## src/rtl/param_seq_magnitude_comparator.sv

```systemverilog
// Multi-cycle MSB-first magnitude comparator: WIDTH-bit operands, CHUNK bits per clock, valid/ready in and out.
// Optional result statistics counters are enabled with `define COMPARATOR_STATS_EN.
module param_seq_magnitude_comparator #(
   parameter int WIDTH = 8,
   parameter int CHUNK = 2,
   parameter int CNT_W = 16
) (
   input  logic             clk,
   input  logic             rst_n,
   input  logic             in_valid,
   output logic             in_ready,
   input  logic             is_signed,
   input  logic [WIDTH-1:0] A,
   input  logic [WIDTH-1:0] B,
   output logic             out_valid,
   input  logic             out_ready,
   output logic             equal,
   output logic             greater,
   output logic             less
`ifdef COMPARATOR_STATS_EN
   ,
   input  logic             stats_clr,
   output logic [CNT_W-1:0] cnt_equal,
   output logic [CNT_W-1:0] cnt_greater,
   output logic [CNT_W-1:0] cnt_less
`endif
);

   localparam int NCHUNK = WIDTH / CHUNK;
   localparam int IDX_W  = (NCHUNK > 1) ? $clog2(NCHUNK) : 1;

   typedef enum logic [1:0] {
      S_IDLE = 2'd0,
      S_CMP  = 2'd1,
      S_DONE = 2'd2
   } state_t;

   // Signed operands become offset binary so the chunk compare stays unsigned.
   function automatic logic [WIDTH-1:0] to_offset(input logic [WIDTH-1:0] v, input logic s);
      logic [WIDTH-1:0] r;
      r            = v;
      r[WIDTH-1]   = v[WIDTH-1] ^ s;
      return r;
   endfunction

   state_t           state_q, state_d;
   logic [WIDTH-1:0] a_q, a_d, b_q, b_d;
   logic [IDX_W-1:0] idx_q, idx_d;
   logic             decided_q, decided_d, gt_q, gt_d;
   logic             in_ready_q, in_ready_d, out_valid_q, out_valid_d;
   logic [2:0]       res_q, res_d;   // {equal, greater, less}
   logic [CHUNK-1:0] chunk_a_s, chunk_b_s;
   logic             dec_s, gtn_s;

   // Select the chunk addressed by the current index.
   always_comb begin
      chunk_a_s = {CHUNK{1'b0}};
      chunk_b_s = {CHUNK{1'b0}};
      for (int i = 0; i < NCHUNK; i++) begin
         if (idx_q == IDX_W'(i)) begin
            chunk_a_s = a_q[i*CHUNK +: CHUNK];
            chunk_b_s = b_q[i*CHUNK +: CHUNK];
         end else begin
            chunk_a_s = chunk_a_s;
            chunk_b_s = chunk_b_s;
         end
      end
   end

   // First unequal chunk decides; later chunks cannot override it.
   always_comb begin
      dec_s = decided_q;
      gtn_s = gt_q;
      if (!decided_q && (chunk_a_s != chunk_b_s)) begin
         dec_s = 1'b1;
         gtn_s = (chunk_a_s > chunk_b_s);
      end else begin
         dec_s = decided_q;
         gtn_s = gt_q;
      end
   end

   // Next-state and output-register logic.
   always_comb begin
      state_d     = state_q;
      a_d         = a_q;
      b_d         = b_q;
      idx_d       = idx_q;
      decided_d   = decided_q;
      gt_d        = gt_q;
      in_ready_d  = in_ready_q;
      out_valid_d = out_valid_q;
      res_d       = res_q;
      case (state_q)
         S_IDLE: begin
            if (in_valid && in_ready_q) begin
               a_d        = to_offset(A, is_signed);
               b_d        = to_offset(B, is_signed);
               idx_d      = IDX_W'(NCHUNK - 1);
               decided_d  = 1'b0;
               gt_d       = 1'b0;
               in_ready_d = 1'b0;
               state_d    = S_CMP;
            end else begin
               in_ready_d = 1'b1;
            end
         end
         S_CMP: begin
            decided_d = dec_s;
            gt_d      = gtn_s;
            if (idx_q == {IDX_W{1'b0}}) begin
               state_d     = S_DONE;
               out_valid_d = 1'b1;
               res_d       = {!dec_s, dec_s & gtn_s, dec_s & !gtn_s};
            end else begin
               idx_d = idx_q - IDX_W'(1);
            end
         end
         S_DONE: begin
            if (out_ready) begin
               state_d     = S_IDLE;
               out_valid_d = 1'b0;
               res_d       = 3'b000;
               in_ready_d  = 1'b1;
            end else begin
               state_d = S_DONE;
            end
         end
         default: begin
            state_d     = S_IDLE;
            in_ready_d  = 1'b1;
            out_valid_d = 1'b0;
            res_d       = 3'b000;
         end
      endcase
   end

   // State and datapath registers.
   always_ff @(posedge clk or negedge rst_n) begin
      if (!rst_n) begin
         state_q     <= S_IDLE;
         a_q         <= {WIDTH{1'b0}};
         b_q         <= {WIDTH{1'b0}};
         idx_q       <= {IDX_W{1'b0}};
         decided_q   <= 1'b0;
         gt_q        <= 1'b0;
         in_ready_q  <= 1'b1;
         out_valid_q <= 1'b0;
         res_q       <= 3'b000;
      end else begin
         state_q     <= state_d;
         a_q         <= a_d;
         b_q         <= b_d;
         idx_q       <= idx_d;
         decided_q   <= decided_d;
         gt_q        <= gt_d;
         in_ready_q  <= in_ready_d;
         out_valid_q <= out_valid_d;
         res_q       <= res_d;
      end
   end

   assign in_ready  = in_ready_q;
   assign out_valid = out_valid_q;
   assign equal     = res_q[2];
   assign greater   = res_q[1];
   assign less      = res_q[0];

`ifdef COMPARATOR_STATS_EN
   function automatic logic [CNT_W-1:0] sat_inc(input logic [CNT_W-1:0] v);
      return (v == {CNT_W{1'b1}}) ? v : v + CNT_W'(1);
   endfunction

   logic [CNT_W-1:0] cnt_eq_q, cnt_gt_q, cnt_lt_q;
   logic             out_hs_s;

   assign out_hs_s = out_valid_q & out_ready;

   // Saturating result counters; clear wins over a same-cycle increment.
   always_ff @(posedge clk or negedge rst_n) begin
      if (!rst_n) begin
         cnt_eq_q <= {CNT_W{1'b0}};
         cnt_gt_q <= {CNT_W{1'b0}};
         cnt_lt_q <= {CNT_W{1'b0}};
      end else if (stats_clr) begin
         cnt_eq_q <= {CNT_W{1'b0}};
         cnt_gt_q <= {CNT_W{1'b0}};
         cnt_lt_q <= {CNT_W{1'b0}};
      end else if (out_hs_s) begin
         cnt_eq_q <= res_q[2] ? sat_inc(cnt_eq_q) : cnt_eq_q;
         cnt_gt_q <= res_q[1] ? sat_inc(cnt_gt_q) : cnt_gt_q;
         cnt_lt_q <= res_q[0] ? sat_inc(cnt_lt_q) : cnt_lt_q;
      end else begin
         cnt_eq_q <= cnt_eq_q;
         cnt_gt_q <= cnt_gt_q;
         cnt_lt_q <= cnt_lt_q;
      end
   end

   assign cnt_equal   = cnt_eq_q;
   assign cnt_greater = cnt_gt_q;
   assign cnt_less    = cnt_lt_q;
`endif

endmodule
```

## config.mk

```make
export PLATFORM = asap7
export DESIGN_NAME = param_seq_magnitude_comparator
export DESIGN_NICKNAME = d
export VERILOG_FILES = /design/src/rtl/param_seq_magnitude_comparator.sv
export SDC_FILE = /design/constraint.sdc
export NUM_CORES = 1
export LEC_CHECK = 0
export ABC_AREA = 1
export BUFFER_PORTS_ARGS = -buffer_cell BUFx4_ASAP7_75t_R
export CAP_MARGIN = 20
export CORE_MARGIN = 1.2
export CORE_UTILIZATION = 61
export CORNER = BC
export DETAILED_ROUTE_END_ITERATION = 10
export HOLD_SLACK_MARGIN = 3.0
export PLACE_DENSITY_LB_ADDON = 0.25
export SLEW_MARGIN = 20
export SYNTH_ARGS = -nofsm -noshare
export SYNTH_HDL_FRONTEND = slang
export SYNTH_SLANG_ARGS = --single-unit
```

## constraint.sdc

```tcl
# times in ps, capacitances in fF
create_clock -name clk -period 560 [get_ports clk]
set_clock_uncertainty 10 [all_clocks]
set_input_delay 84 -clock clk [delete_from_list [all_inputs] [get_ports clk]]
set_output_delay 84 -clock clk [all_outputs]
set_load 1 [all_outputs]
```

## asap7_excerpts/config.mk

```make
# Some lines of asap7/config.mk
# The design's config.mk overrides what is set with ?=.
export DONT_USE_CELLS          = *x1p*_ASAP7* *xp*_ASAP7*
export DONT_USE_CELLS          += SDF* ICG*
export MIN_ROUTING_LAYER       ?= M2
export MIN_CLK_ROUTING_LAYER   ?= M4
export MAX_ROUTING_LAYER       ?= M7
```

## asap7_excerpts/tech.lef

```lef
# Some lines of asap7/lef/asap7_tech_1x_201209.lef
LAYER M1
  TYPE ROUTING ;
  DIRECTION VERTICAL ;
  PITCH 0.036 ;
  WIDTH 0.018 ;
END M1
LAYER M2
  TYPE ROUTING ;
  DIRECTION HORIZONTAL ;
  WIDTH 0.018 ;
  PITCH 0.045 0.036 ;
END M2
LAYER M3
  TYPE ROUTING ;
  DIRECTION VERTICAL ;
  PITCH 0.036 ;
  WIDTH 0.018 ;
END M3
LAYER M4
  TYPE ROUTING ;
  DIRECTION HORIZONTAL ;
  PITCH 0.048 ;
  WIDTH 0.024 ;
END M4
LAYER M5
  TYPE ROUTING ;
  DIRECTION VERTICAL ;
  PITCH 0.048 ;
  WIDTH 0.024 ;
END M5
LAYER M6
  TYPE ROUTING ;
  DIRECTION HORIZONTAL ;
  PITCH 0.064 ;
  WIDTH 0.032 ;
END M6
LAYER M7
  TYPE ROUTING ;
  DIRECTION VERTICAL ;
  PITCH 0.064 ;
  WIDTH 0.032 ;
  TYPE ROUTING ;
  DIRECTION VERTICAL ;
END M7
# Some lines of asap7/lef/asap7sc7p5t_28_R_1x_220121a.lef
SITE asap7sc7p5t
  CLASS CORE ;
  SIZE 0.054 BY 0.270 ;
END asap7sc7p5t
```

## asap7_excerpts/setRC.tcl

```tcl
# Some lines of asap7/setRC.tcl
# Resistance in kohm and capacitance in fF, per um of wire. Final timing uses extracted values instead.
set_layer_rc -layer M2 -resistance 4.62311E-02 -capacitance 1.84542E-01
set_layer_rc -layer M3 -resistance 3.63251E-02 -capacitance 1.53955E-01
set_layer_rc -layer M4 -resistance 2.03083E-02 -capacitance 1.89434E-01
set_layer_rc -layer M5 -resistance 1.93005E-02 -capacitance 1.71593E-01
set_layer_rc -layer M6 -resistance 1.18619E-02 -capacitance 1.76146E-01
set_layer_rc -layer M7 -resistance 1.25311E-02 -capacitance 1.47030E-01
set_wire_rc -signal -resistance 3.23151E-02 -capacitance 1.73323E-01
set_wire_rc -clock -resistance 5.13971E-02 -capacitance 1.44549E-01
```

## asap7_excerpts/cells.lib

```liberty
/* Parts of the Liberty data used for synthesis and timing (excerpt, values as in the source).
   Cells: for some kinds of gate, the type with the most total area after synthesis (run 1). Some
   cells of the worst setup path after layout (run 1) are included. Delay tables are given for some
   arcs of that path. The other tables are samples, cut to their first index points. All files have
   the units and conditions of the first. Everything else is left out. */
/* asap7/lib/NLDM/asap7sc7p5t_AO_RVT_FF_nldm_211120.lib.gz */
library (asap7sc7p5t_AO_RVT_FF_nldm_211120) {
  delay_model : table_lookup;
  capacitive_load_unit (1,ff);
  leakage_power_unit : "1pW";
  time_unit : "1ps";
  voltage_unit : "1V";
  nom_temperature : 0;
  nom_voltage : 0.77;
  operating_conditions (PVT_0P77V_0C) {
    process : 1;
    temperature : 0;
    voltage : 0.77;
  }
  cell (AO21x1_ASAP7_75t_R) {
    area : 0.08748;
    leakage_power () {
      value : 82.0151;
    }
    pin (Y) {
      direction : output;
      function : "(A1 * A2) + (B)";
    }
    pin (A1) {
      direction : input;
      capacitance : 0.620008;
      rise_capacitance : 0.620008;
      fall_capacitance : 0.611597;
    }
    pin (A2) {
      direction : input;
      capacitance : 0.634173;
      rise_capacitance : 0.634173;
      fall_capacitance : 0.634001;
    }
    pin (B) {
      direction : input;
      capacitance : 0.634463;
      rise_capacitance : 0.626818;
      fall_capacitance : 0.634463;
    }
  }
}
/* asap7/lib/NLDM/asap7sc7p5t_SIMPLE_RVT_FF_nldm_211120.lib.gz */
library (asap7sc7p5t_SIMPLE_RVT_FF_nldm_250407) {
  lu_table_template (delay_template_7x7) {
    variable_1 : input_net_transition;
    variable_2 : total_output_net_capacitance;
  }
  cell (NAND2x1_ASAP7_75t_R) {
    area : 0.08748;
    pin (Y) {
      direction : output;
      function : "(!A) + (!B)";
      timing () {
        related_pin : "B";
        timing_sense : negative_unate;
        timing_type : combinational;
        cell_fall (delay_template_7x7) {
          index_1 ("5, 10, 20, 40, 80, 160, 320");
          index_2 ("0.72, 1.44, 2.88, 5.76, 11.52, 23.04, 46.08");
          values ( \
            "5.07962, 6.60964, 9.56679, 15.401, 26.994, 50.1675, 96.4414", \
            "6.2146, 8.04685, 11.0664, 16.9149, 28.5445, 51.6913, 98.0291", \
            "7.52647, 9.95867, 13.8238, 19.9753, 31.6101, 54.7895, 101.113", \
            "9.01385, 12.2779, 17.3905, 25.3686, 37.7962, 60.9974, 107.375", \
            "10.4924, 14.7092, 21.5665, 32.2384, 48.427, 73.4517, 119.847", \
            "11.2839, 16.9624, 26.0131, 40.2937, 61.8858, 94.5008, 144.766", \
            "10.0819, 17.6799, 29.8127, 48.5209, 77.6413, 121.129, 186.739" \
          );
        }
      }
    }
    pin (A) {
      direction : input;
      capacitance : 1.07898;
      rise_capacitance : 1.07898;
      fall_capacitance : 1.04531;
    }
    pin (B) {
      direction : input;
      capacitance : 1.08055;
      rise_capacitance : 1.07894;
      fall_capacitance : 1.08055;
    }
  }
  cell (NOR2x1_ASAP7_75t_R) {
    area : 0.08748;
    cell_leakage_power : 45.8729;
    leakage_power () {
      value : 45.8729;
    }
    pin (Y) {
      direction : output;
      function : "(!A * !B)";
      timing () {
        related_pin : "A";
        timing_sense : negative_unate;
        timing_type : combinational;
        cell_fall (delay_template_7x7) {
          index_1 ("5, 10, 20, 40, 80, 160, 320");
          index_2 ("0.72, 1.44, 2.88, 5.76, 11.52, 23.04, 46.08");
          values ( \
            "6.96654, 8.75091, 12.1944, 18.948, 32.341, 59.0431, 112.399", \
            "8.47459, 10.2766, 13.7406, 20.5226, 33.9263, 60.629, 113.963", \
            "10.7685, 13.0528, 16.8839, 23.7075, 37.1277, 63.8568, 117.242", \
            "13.8616, 16.8677, 21.8466, 29.9675, 43.6113, 70.3589, 123.718", \
            "18.0619, 21.9238, 28.4973, 39.1519, 55.9191, 83.3349, 136.721", \
            "23.8376, 28.8276, 37.3514, 51.4132, 73.4674, 107.691, 162.808", \
            "31.9482, 38.4618, 49.5851, 67.7862, 96.8577, 141.957, 211.3" \
          );
        }
      }
    }
    pin (A) {
      direction : input;
      capacitance : 1.08944;
      rise_capacitance : 1.05275;
      fall_capacitance : 1.08944;
    }
    pin (B) {
      direction : input;
      capacitance : 1.10419;
      rise_capacitance : 1.10419;
      fall_capacitance : 1.10223;
    }
  }
}
/* asap7/lib/NLDM/asap7sc7p5t_SEQ_RVT_FF_nldm_220123.lib */
library (asap7sc7p5t_SEQ_RVT_FF_nldm_220123) {
  power_lut_template (passive_power_template_7x1) {
    variable_1 : input_transition_time;
  }
  cell (DFFASRHQNx1_ASAP7_75t_R) {
    area : 0.37908;
    leakage_power () {
      value : 190.671;
    }
    pin (QN) {
      direction : output;
      function : "IQN";
    }
    pin (CLK) {
      direction : input;
      capacitance : 0.503152;
      rise_capacitance : 0.503152;
      fall_capacitance : 0.502958;
      internal_power () {
        when : "(!D * !RESETN * !SETN * !QN)";
        rise_power (passive_power_template_7x1) {
          index_1 ("5, 10, 20");
          values ( \
            "0.3345, 0.32966, 0.324972" \
          );
        }
      }
    }
    pin (D) {
      direction : input;
      capacitance : 0.623429;
      rise_capacitance : 0.623429;
      fall_capacitance : 0.620511;
    }
    pin (RESETN) {
      direction : input;
      capacitance : 0.802909;
      rise_capacitance : 0.802909;
      fall_capacitance : 0.800303;
    }
    pin (SETN) {
      direction : input;
      capacitance : 1.16446;
      rise_capacitance : 1.16211;
      fall_capacitance : 1.16446;
    }
    ff (IQN,IQNN) {
      clear : "!SETN";
      clocked_on : "CLK";
      next_state : "!D";
      preset : "!RESETN";
    }
  }
}
```

# Yosys cells after proc, flatten, opt, wreduce, memory -nomap -nowiden
# Cells that the tools add are included.
dict set report classes {
  mul 0
  div 0
  n_bitwise 6
  shifts 0
  n_addsub 1
  mux 29
  n_reduce_logical 14
  eq_ne 10
  order_cmp 1
}
# op n
set op_table {}
lappend op_table {{2-to-1 mux 2 bit} 13}
lappend op_table {{case mux 3 bit (3 select lines)} 1}
lappend op_table {{inequality test 2 bit (second input constant)} 4}
lappend op_table {{AND reduction 2 bit} 4}
lappend op_table {{2-to-1 mux 1 bit} 7}
lappend op_table {{equality test 2 bit (second input constant)} 3}
lappend op_table {{2-to-1 mux 3 bit} 2}
lappend op_table {{case mux 1 bit (3 select lines)} 2}
lappend op_table {{case mux 2 bit (3 select lines)} 1}
lappend op_table {{AND reduction 3 bit} 2}
lappend op_table {{equality test 2 x 1 -> 1 bit (second input constant)} 2}
lappend op_table {{zero test 2 bit} 2}
lappend op_table {{case mux 1 bit (2 select lines)} 2}
lappend op_table {{case mux 2 bit (2 select lines)} 1}
lappend op_table {{zero test 1 bit} 3}
lappend op_table {{bitwise AND 1 bit} 2}
lappend op_table {{greater-than comparator 2 bit} 1}
lappend op_table {{logical AND 1 bit} 2}
lappend op_table {{inequality test 2 bit} 1}
lappend op_table {{NOT 1 bit} 2}
lappend op_table {{nonzero test 2 bit} 1}
lappend op_table {{subtractor 2 x 1 -> 2 bit (second input constant)} 1}
lappend op_table {{bitwise XOR 1 bit} 2}
dict set report totals {
  rom_bits 0
  output_inout_bits 5
  latchBits 0
  ramBits 0
  elab_cells 70
  inputBits 21
  register_bits 27
  mem_count 0
}

# Longest topological paths before layout
# Gate-level depths: netlist (run 1).
dict set report logic_depth {
  depth_word 12
  ltp_mapped 11
  mapped_depth_nobuf 10
}

# Worst setup path after synthesis (run 1)
# No wires, ideal clock.
dict set report synth_timing {
  path_kind {reg2reg}
  startpoint {reg idx_q[1]}
  endpoint {reg res_q[1]}
  period_less_slack_ps 209.8
  path_buffers 1
  t_required_ps 534.8
  path_stages_with_launch 10
  arrival_time_ps 184.7
  setup_ps 15.2
  path_slack_ps 350.2
  cell_sequence {DFFASRHQNx1 BUFx6f NOR3x1 NOR2x1 NAND2x2 XOR2x1 NOR2x1 AOI21x1 NAND2x1 OAI21x1}
}
dict set report synth_via {
  elab_chain_cells 11
  elab_cells_between_ends 22
  cone_classes {order compare (1); eq/ne (5); mux (12); bitwise (1); reduce/logical (3)}
}
# element line
set synth_lines {}
lappend synth_lines {{start, declared} 48} ;# logic [IDX_W-1:0] idx_q, idx_d;
lappend synth_lines {{start signal, assigned} 144} ;# idx_q <= {IDX_W{1'b0}};
lappend synth_lines {{start signal, assigned} 154} ;# idx_q <= idx_d;
lappend synth_lines {{zero test 2 bit} {60, 111}}
lappend synth_lines {{2-to-1 mux 2 bit (4 in series)} 60} ;# if (idx_q == IDX_W'(i)) begin
lappend synth_lines {{inequality test 2 bit} 74} ;# if (!decided_q && (chunk_a_s != chunk_b_s)) begin
lappend synth_lines {{logical AND 1 bit} 74}
lappend synth_lines {{2-to-1 mux 1 bit} 74}
lappend synth_lines {{bitwise AND 1 bit} 114} ;# res_d = {!dec_s, dec_s & gtn_s, dec_s & !gtn_s};
lappend synth_lines {{2-to-1 mux 3 bit} 111} ;# if (idx_q == {IDX_W{1'b0}}) begin
lappend synth_lines {{case mux 3 bit (3 select lines)} 94} ;# case (state_q)
lappend synth_lines {{end signal, assigned} 159} ;# res_q <= res_d;
lappend synth_lines {{end, declared} 51} ;# logic [2:0] res_q, res_d;
# Several ways; a longest one is shown, not always the timed one. The select of a mux whose other input is x is not followed.
# A chain may end at the register's enable or synchronous reset.

# Worst setup path in the final report (run 1)
dict set report layout_timing {
  startpoint {reg idx_q[0]}
  endpoint {reg res_q[1]}
}
# The elaborated chain is that of the path after synthesis.

# Cells and area after synthesis (run 1), for the excerpt's cell types
# cell n area_um2
set synth_cells_by_type {}
lappend synth_cells_by_type {DFFASRHQNx1 27 10.235}
lappend synth_cells_by_type {NOR2x1 34 2.974}
lappend synth_cells_by_type {AO21x1 24 2.100}
lappend synth_cells_by_type {NAND2x1 7 0.612}
lappend synth_cells_by_type {{other types (17)} 67 7.363}
lappend synth_cells_by_type {{all cells} 159 23.284}

# Cell delays on the worst setup path of the routed design (run 1)
# With extracted wires. A load is pins plus wire; the timer also models wire resistance, so a delay can differ from the table's value at that load.
dict set report layout_path_start {
  path_kind {reg2reg}
  launch_clk_at_ps 37.1
}
# cell arc edge_in_out input_wire_delay_ps in_slew_ps load_cap_fF cell_delay_ps out_arrival_ps
set layout_arcs {}
lappend layout_arcs {DFFASRHQNx1 {CLK -> QN} {rise -> rise} 0.0 31.8 19.92 100.5 137.6}
lappend layout_arcs {INVx2 {A -> Y} {rise -> fall} 1.6 130.6 6.10 28.3 167.6}
lappend layout_arcs {NOR3x1 {A -> Y} {fall -> rise} 0.3 39.8 1.37 14.8 182.7}
lappend layout_arcs {NOR2x1 {B -> Y} {rise -> fall} 0.2 23.9 2.96 16.6 199.5}
lappend layout_arcs {NAND2x2 {B -> Y} {fall -> rise} 0.2 22.7 2.89 13.4 213.1}
lappend layout_arcs {XOR2x1 {A -> Y} {rise -> rise} 0.2 15.2 2.54 20.5 233.9}
lappend layout_arcs {NOR2x1 {A -> Y} {rise -> fall} 0.3 21.3 1.98 14.7 248.8}
lappend layout_arcs {AOI21x1 {A2 -> Y} {fall -> rise} 0.2 16.9 1.82 13.1 262.1}
lappend layout_arcs {NAND2x1 {B -> Y} {rise -> fall} 0.1 20.3 2.32 12.3 274.5}
lappend layout_arcs {OAI21x1 {A2 -> Y} {fall -> rise} 0.2 16.4 0.65 9.8 284.5}
dict set report layout_path_end {
  arrival_time_ps 284.5
  t_required_ps 574.0
  path_slack_ps 289.5
}

==> metrics.log, run 1 <==
[metrics] port buffer count: 25
[metrics] final standard cell utilization of the core: 0.7643
[metrics] number of global-route vias before repair: 1,416
[metrics] library cells used by synthesis: 21
[metrics] leak pwr: 12.69 nW
[metrics] worst supply voltage drop on vdd: between 4000 and 5000 uV
[metrics] Initial DRT Pass Iterations: 2
[metrics] area grow syn2layout: 18.97%
[metrics] dpl hpwl: between 200 and 300 um
[metrics] cell occurring most often along the worst timing path: NOR2x1
[metrics] delay-heaviest family, CP: flip-flops
[metrics] clock-pin slew reported for the worst setup and hold paths after clock tree synthesis: 32 ps
[metrics] final setup violation count: 0
[metrics] Antenna Diode Count: 0
[metrics] crit-path max FO: 13
[metrics] total wirelength of the detailed-routed design: between 300 and 400 um
[metrics] Routed wire per std cell: 1.363 um
[metrics] First DRT Iteration DRCs: 33
[metrics] Vias/cell: 5.454
[metrics] cell-by-cell trace of the critical path: INVx2 -> NOR3x1 -> NOR2x1 -> NAND2x2 -> XOR2x1 -> NOR2x1 -> AOI21x1 -> NAND2x1 -> OAI21x1
[metrics] Crit path largest cell delay: 101 ps
[metrics] proportion of netlist area held by the largest area contributor: 0.4396
[metrics] wire length on M4: between 20 and 30 um
[metrics] largest cells by area after synthesis: DFFASRHQNx1 (44%), NOR2x1 (13%), AO21x1 (9.0%)
[metrics] routability-driven placement congestion ratio: 0.4914
[metrics] per-instance average area after synthesis: 0.1464 um2
[metrics] layout cell share with drive strength beyond 1: 0.2271
[metrics] Post-DP Area: around 27 um2
[metrics] arrival time of data at the critical path endpoint: 285 ps
[metrics] Period Utilization, post-route: 0.4831
[metrics] width of the die: 8.578 um
[metrics] Die Y-Extent: between 8 and 9 um
[metrics] TritonCTS buffer count: 3
[metrics] clock network latency to the later pin of the worst-skew pair: 37 ps
[metrics] Least-Margin Pin Slew: between 100 and 150 ps
[metrics] Post-CTS Resized: 0
[metrics] M3 layer wire length in the routed design: 169 um
[metrics] Clock Root Buffer: BUFx2
[metrics] max frequency: about 3700 MHz
[metrics] buffering stage count on the worst path with inverters included: 1
[metrics] share of the yosys chip area belonging to registers: 0.4396
[metrics] total die area: between 70 and 80 um2
[metrics] synthesized cell area: 23.28 um2
[metrics] Hold Crit Class: reg2reg
[metrics] max_slew headroom: 0.5919
[metrics] total negative setup slack: 0 ps
[metrics] DR vias: around 1.4k
[metrics] Cells after Synth: 159
[metrics] M2 wire length: 127 um
[metrics] number of nets in the finished design: ~230
[metrics] remaining design rule violation count: 0
[metrics] maximum capacitance violations: 0
[metrics] clock tree sinks: 27
[metrics] Min Clock Period, post-route: 270.5 ps
[metrics] result of the run: completed
[metrics] register bit count reported by yosys: 27
[metrics] starting density of the core: 0.6424
[metrics] commonest cells after routing, fill and taps aside: NOR2x1 (34), DFFASRHQNx1 (27), TIEHIx1 (27), BUFx4 (25), AO21x1 (24)
[metrics] type of element launching the critical path: flop
[metrics] post-CTS setup repair buffer count: 0
[metrics] wire length of the first global-routing pass: 604 um
[metrics] deepest level of the CTS H-tree: 1
[metrics] Floorplan Core Area: between 30 and 40 um2
[metrics] number of primary I/O pins: 26
[metrics] maximum count of clock buffers along a single path: 2
[metrics] PD cells: between 15,000 and 20,000 nW/um2
[metrics] Critical Path End Type: flop
[metrics] residual overflow from global routing: 0
[metrics] Yosys top cell by area: DFFASRHQNx1
[metrics] largest net degree at the start of global routing: 34
[metrics] post-route standard cell area excluding fillers: 27.70 um2
[metrics] required time worst endpoint: about 570 ps
[metrics] number of buffers added to fix hold violations after cts: 0
[metrics] Final Hold Vio Count: 0
[metrics] CTS tree: done
[metrics] worst setup path class: reg2reg
[metrics] global-route total usage across every layer: 0.06136
[metrics] final slew viol count: 0
[metrics] YS warnings: 1
[metrics] remaining antenna violation count: 0
[metrics] commonest non-fill, non-tap cell in the layout: NOR2x1
[metrics] floorplan row count: 22
[metrics] setup repair after global routing missed its margin: no
[metrics] critical path's slowest cell: DFFASRHQNx1
[worst reg2reg max path, stage by stage (launching register included)]
cell	delay [ps]
DFFASRHQNx1	101
INVx2	30
NOR3x1	15
NOR2x1	17
NAND2x2	14
XOR2x1	21
NOR2x1	15
AOI21x1	13
NAND2x1	12
OAI21x1	10
[power breakdown]
part	leakage [nW]	total [W]	switching, W	internal [W]
combinational	9.46	0.000253	0.000136	0.000117
sequential	3.06	0.000165	0.0000477	0.000117
clock	0.174	0.0000306	0.0000209	0.00000963
[routing by layer]
| metal | global-route usage | vias to the layer above | share of wire |
|---|---|---|---|
| M7 | 0 | - | 0 |
| M6 | 0 | 0 | 0 |
| M5 | 0.02212 | 0 | 0.041 |
| M4 | 0.02233 | 16 | 0.085 |
| M3 | 0.1254 | 58 | 0.49 |
| M2 | 0.1289 | 729 | 0.37 |
| M1 | - | 566 | - |
[synthesized netlist by cell type]
master and number:
AOI21x1 4, BUFx12f 1, INVx1 16, BUFx6f 2, NAND2x1 7, INVx2 2
TIEHIx1 1, XNOR2x2 1, AO21x1 24, NAND2x2 4, XOR2x2 2, NOR2x2 1
BUFx2 4, XOR2x1 2, AND2x2 5, NOR3x2 1, NOR3x1 11, DFFASRHQNx1 27
OA21x2 2, OAI21x1 8, NOR2x1 34
[final timing paths]
check / from / endpoint / slack, ps / cells past startpoint
worst max-delay path: idx_q[0] / res_q[1] / 289 / 9
worst min-delay path: gt_q / res_q[0] / 39 / 2
worst max register to register: idx_q[0] / res_q[1] / 289 / 9
worst min register to register: gt_q / res_q[0] / 39 / 2
max in group asynchronous: rst_n / in_ready / 469 / 1
min in group asynchronous: rst_n / res_q[0] / 40 / 1
[cells by family (layout without fill, tap and decap cells)]
kind of cell | after synthesis | count (layout) | share of synthesized area
compound gates | 38 | 38 | 0.1590
xor+xnor | 5 | 5 | 0.03569
buf+inv | 25 | 47 | 0.07138
flops | 27 | 27 | 0.4396
other cells | 1 | 27 | 0.001879
simple gates | 63 | 63 | 0.2924
[through the flow]
stage	hold slack, ps	setup slack (ps)	std cells	total power [W]
floorplan	37.12	350.2	185	0.0004014
global placement	37.84	301.6	247	0.0004149
detailed placement	38.66	294.7	247	0.0004208
CTS	39.37	289.1	251	0.0004503
global route	37.90	277.2	251	0.0004670
finish	39.36	289.5	251	0.0004480
[sequential cells by signal, indices dropped and copies added, names as in the netlist]
signal,flops
a_q,8
b_q,8
res_q,3
idx_q,2
state_q,2
decided_q,1
gt_q,1
in_ready,1
out_valid,1
[final cells by class]
class,count,area [um2]
multi-input combinational,106,11.34
sequential,27,10.24
fill,193,8.544
timing repair buffer,25,2.552
tap,44,1.283
tie,27,1.181
inverter,18,0.8165
clock buffer,4,0.2916
(Power assumes the default switching activity.)
==> inputs of run 2 (changes only) <==
--- a/config.mk
+++ b/config.mk
@@ -5,11 +5,11 @@
 export SDC_FILE = /design/constraint.sdc
 export NUM_CORES = 1
 export LEC_CHECK = 0
-export ABC_AREA = 1
+export ABC_AREA = 0
 export BUFFER_PORTS_ARGS = -buffer_cell BUFx4_ASAP7_75t_R
 export CAP_MARGIN = 20
 export CORE_MARGIN = 1.2
-export CORE_UTILIZATION = 61
+export CORE_UTILIZATION = 57
 export CORNER = BC
 export DETAILED_ROUTE_END_ITERATION = 10
 export HOLD_SLACK_MARGIN = 3.0
==> constraint.sdc (replaced) <==
# times in ps, capacitances in fF
create_clock -name clk -period 280 [get_ports clk]
set_clock_uncertainty 10 [all_clocks]
set_input_delay 42 -clock clk [delete_from_list [all_inputs] [get_ports clk]]
set_output_delay 42 -clock clk [all_outputs]
set_load 1 [all_outputs]
==> run 2 against run 1 <==
Effect of this change:
- combinational power grew 110%
- non-clock buffer count grew 3
- setup slack lost 250 ps
- sequential share of layout area grew 0.92 points
- hold slack lost 32 ps
- die area grew 1.2%
- register-to-register slack lost 250 ps
- via count grew 8.0%
- critical path type unchanged
- sequential power grew 92%
- flip-flop and latch count is the same
- clock power grew to 2.7 times the previous value
- highest routed layer unchanged
==> metrics.log, run 2 <==
[metrics] Min Clock Period, post-route: 235.7 ps (was 270.5 ps)
[metrics] M3 layer wire length in the routed design: 208 um (was 169 um)
[metrics] leak pwr: 13.10 nW (was 12.69 nW)
[metrics] Primary FF master, synth: DFFASRHQNx1 (unchanged)
[metrics] per-instance average area after synthesis: 0.1456 um2 (was 0.1464 um2)
[metrics] setup repair after global routing missed its margin: no (unchanged)
[metrics] dpl hpwl: 298.7 um (was 278.8 um)
[metrics] clock network latency to the later pin of the worst-skew pair: 38 ps (was 37 ps)
[metrics] PD cells: 34,290 nW/um2 (was 16,170 nW/um2)
[metrics] share of the yosys chip area belonging to registers: 0.4625 (was 0.4396)
[metrics] Yosys top cell by area: DFFASRHQNx1 (unchanged)
[metrics] Post-CTS Resized: 0 (unchanged)
[metrics] top cell types by occurrence after synthesis: DFFASRHQNx1 (27), AO21x1 (24), INVx1 (16), NAND2x1 (13) (was NOR2x1 (34), DFFASRHQNx1 (27), AO21x1 (24), INVx1 (16), NOR3x1 (11))
[metrics] Least-Margin Pin Slew: 59.86 ps (was 130.6 ps)
[metrics] number of cells in the finished layout apart from fillers: 247 (was 251)
[metrics] required time worst endpoint: 296 ps (was 574 ps)
[metrics] Vias/cell: 5.988 (was 5.454)
[metrics] Critical Path End Type: flop (unchanged)
[metrics] DR vias: 1,479 (was 1,369)
[metrics] largest cells by area after synthesis: DFFASRHQNx1 (46%), AO21x1 (9.5%), OA21x2 (5.5%) (was DFFASRHQNx1 (44%), NOR2x1 (13%), AO21x1 (9.0%))
[metrics] total negative setup slack: 0 ps (unchanged)
[metrics] Clock Root Buffer: BUFx2 (unchanged)
[metrics] M2 wire length: 124 um (was 127 um)
[metrics] Final Hold Vio Count: 0 (unchanged)
[metrics] final slew viol count: 0 (unchanged)
[metrics] proportion of netlist area held by the largest area contributor: 0.4625 (was 0.4396)
[metrics] worst setup path class: reg2reg (unchanged)
[metrics] Die Y-Extent: 8.631 um (was 8.578 um)
[metrics] Initial DRT Pass Iterations: 2 (unchanged)
[metrics] layout cell share with drive strength beyond 1: 0.3596 (was 0.2271)
[metrics] result of the run: completed (unchanged)
[metrics] cell count after placement: 242 (was 247)
[metrics] maximum count of clock buffers along a single path: 2 (unchanged)
[metrics] number of nets in the finished design: 225 (was 229)
[metrics] max frequency: 4242 MHz (was 3696 MHz)
[metrics] floorplan row count: 22 (unchanged)
[metrics] Register-to-Register Path Depth: 7 (was 9)
[metrics] Synth async-reset ratio: 1.000 (unchanged)
[metrics] arrival time of data at the critical path endpoint: 251 ps (was 285 ps)
[metrics] width of the die: 8.631 um (was 8.578 um)
[metrics] YS warnings: 1 (unchanged)
[metrics] final setup violation count: 0 (unchanged)
[metrics] largest net degree at the start of global routing: 28 (was 34)
[metrics] worst slack at placement: 49.85 ps (was 294.7 ps)
[metrics] Routed wire per std cell: 1.514 um (was 1.363 um)
[metrics] port buffer count: 25 (unchanged)
[metrics] final worst setup slack: 44.27 ps (was 289.5 ps)
[metrics] Floorplan Core Area: 36.57 um2 (was 36.25 um2)
[metrics] commonest cells after routing, fill and taps aside: DFFASRHQNx1 (27), TIEHIx1 (27), BUFx4 (25), AO21x1 (24), INVx1 (16) (was NOR2x1 (34), DFFASRHQNx1 (27), TIEHIx1 (27), BUFx4 (25), AO21x1 (24))
[metrics] total wirelength of the detailed-routed design: 374 um (was 342 um)
[metrics] remaining antenna violation count: 0 (unchanged)
[metrics] remaining design rule violation count: 0 (unchanged)
[metrics] number of primary I/O pins: 26 (unchanged)
[metrics] deepest level of the CTS H-tree: 1 (unchanged)
[metrics] Antenna Diode Count: 0 (unchanged)
[metrics] max_slew headroom: 0.8129 (was 0.5919)
[metrics] number of global-route vias before repair: 1,499 (was 1,416)
[metrics] register bit count reported by yosys: 27 (unchanged)
[metrics] wire length on M4: 25 um (was 29 um)
[metrics] starting density of the core: 0.6052 (was 0.6424)
[metrics] clock-pin slew reported for the worst setup and hold paths after clock tree synthesis: 34 ps (was 32 ps)
[metrics] largest registers: a_q: 8 flops, b_q: 8 flops, res_q: 3 flops (unchanged)
[metrics] most used standard cell by instance count after synthesis: DFFASRHQNx1 (was NOR2x1)
[metrics] total die area: 74.49 um2 (was 73.58 um2)
[metrics] First DRT Iteration DRCs: 27 (was 33)
[metrics] post-CTS setup repair buffer count: 0 (unchanged)
[metrics] residual overflow from global routing: 0 (unchanged)
[metrics] library cells used by synthesis: 29 (was 21)
[metrics] type of element launching the critical path: flop (unchanged)
[metrics] area grow syn2layout: 22.14% (was 18.97%)
[metrics] Cells after Synth: 152 (was 159)
[metrics] global-route total usage across every layer: 0.06382 (was 0.06136)
[metrics] routability-driven placement congestion ratio: 0.4943 (was 0.4914)
[metrics] Hold Crit Class: in2async (was reg2reg)
[metrics] TritonCTS buffer count: 3 (unchanged)
[metrics] worst supply voltage drop on vdd: 9604 uV (was 4346 uV)
[metrics] crit-path max FO: 9 (was 13)
[metrics] wire length of the first global-routing pass: 634 um (was 604 um)
[metrics] CTS tree: done (unchanged)
[metrics] final standard cell utilization of the core: 0.7392 (was 0.7643)
[metrics] Period Utilization, post-route: 0.8419 (was 0.4831)
[metrics] clock tree sinks: 27 (unchanged)
[metrics] maximum capacitance violations: 0 (unchanged)
[metrics] synthesized cell area: 22.13 um2 (was 23.28 um2)
==> run 2: cell count changes after synthesis, moves of 3 or more <==
cell	before	now
NAND2x1	7	13
AND2x2	5	9
NOR3x1	11	0
AOI21x1	4	1
OAI21x1	8	0
OA211x2	0	3
NAND2x2	4	0
OR3x1	0	4
NOR2x1	34	12
OA21x2	2	12
==> run 2: area by class of cell <==
type | instances | area, um2
sequential | 27 | 10.24
tap | 44 | 1.283
fill | 211 | 9.535
clock buffer | 4 | 0.4520
timing repair buffer | 28 | 2.799
tie | 27 | 1.181
inverter | 18 | 0.8165
multi-input combinational | 99 | 10.26
==> run 2: repair_timing <==
| item | 4_1_cts | 5_1_grt |
|---|---|---|
| endpoints found under the hold margin | 26 | 0 |
| setup endpoints to repair | 0 | 0 |
| hold buffers | 1 | 0 |
==> run 2: cells by family (layout without fill, tap and decap cells) <==
logic type,count (synthesis),in the layout,synth area share
compound gates,50,50,0.2503
xor+xnor,5,5,0.03623
buf+inv,25,50,0.07181
flops,27,27,0.4625
other cells,1,27,0.001976
simple gates,44,44,0.1772
==> run 2: path summary, 6_finish.rpt <==
kind,from,to,slack (ps)
setup / recovery,idx_q[1],res_q[0],44
hold / removal,rst_n,res_q[0],8
setup reg to reg,idx_q[1],res_q[0],44
hold reg to reg,res_q[2],res_q[2],30
max in group asynchronous,rst_n,in_ready,216
min in group clk,B[0],b_q[0],8
==> run 2: critical path: stages, from the launching register on <==
cell         delay [ps]
DFFASRHQNx1          67
BUFx3                28
NAND2x1               9
OA211x2              27
NOR2x1               15
XNOR2x2              24
AO211x2              21
AO32x2               22
==> run 2: report_power, final <==
| group | internal, W | leakage [nW] | switching (W) | total, W |
|---|---|---|---|---|
| clock network | 0.0000391 | 0.359 | 0.0000433 | 0.0000824 |
| logic | 0.000292 | 9.63 | 0.000237 | 0.000529 |
| registers | 0.000244 | 3.11 | 0.0000720 | 0.000316 |
| total | 0.000575 | 13.1 | 0.000352 | 0.000927 |
==> run 2: per-stage QoR <==
| stage | hold WS [ps] | cell area (um2) | power (W) |
|---|---|---|---|
| 3_5_place_dp | 29.34 | 26.51 | 0.0008463 |
| 2_1_floorplan | 6.208 | 23.27 | 0.0007943 |
| 3_3_place_gp | 28.89 | 26.51 | 0.0008330 |
| 5_1_grt | 5.452 | 27.03 | 0.0009593 |
| 6_report | 7.771 | 27.03 | 0.0009268 |
| 4_1_cts | 8.406 | 27.03 | 0.0009272 |
==> run 2: layer usage <==
metal,vias to the layer above,track usage,part of all wire
M1,576,-,-
M2,814,0.1182,0.33
M3,70,0.1487,0.56
M4,19,0.01676,0.067
M5,0,0.02364,0.043
M6,0,0,0
M7,-,0,0
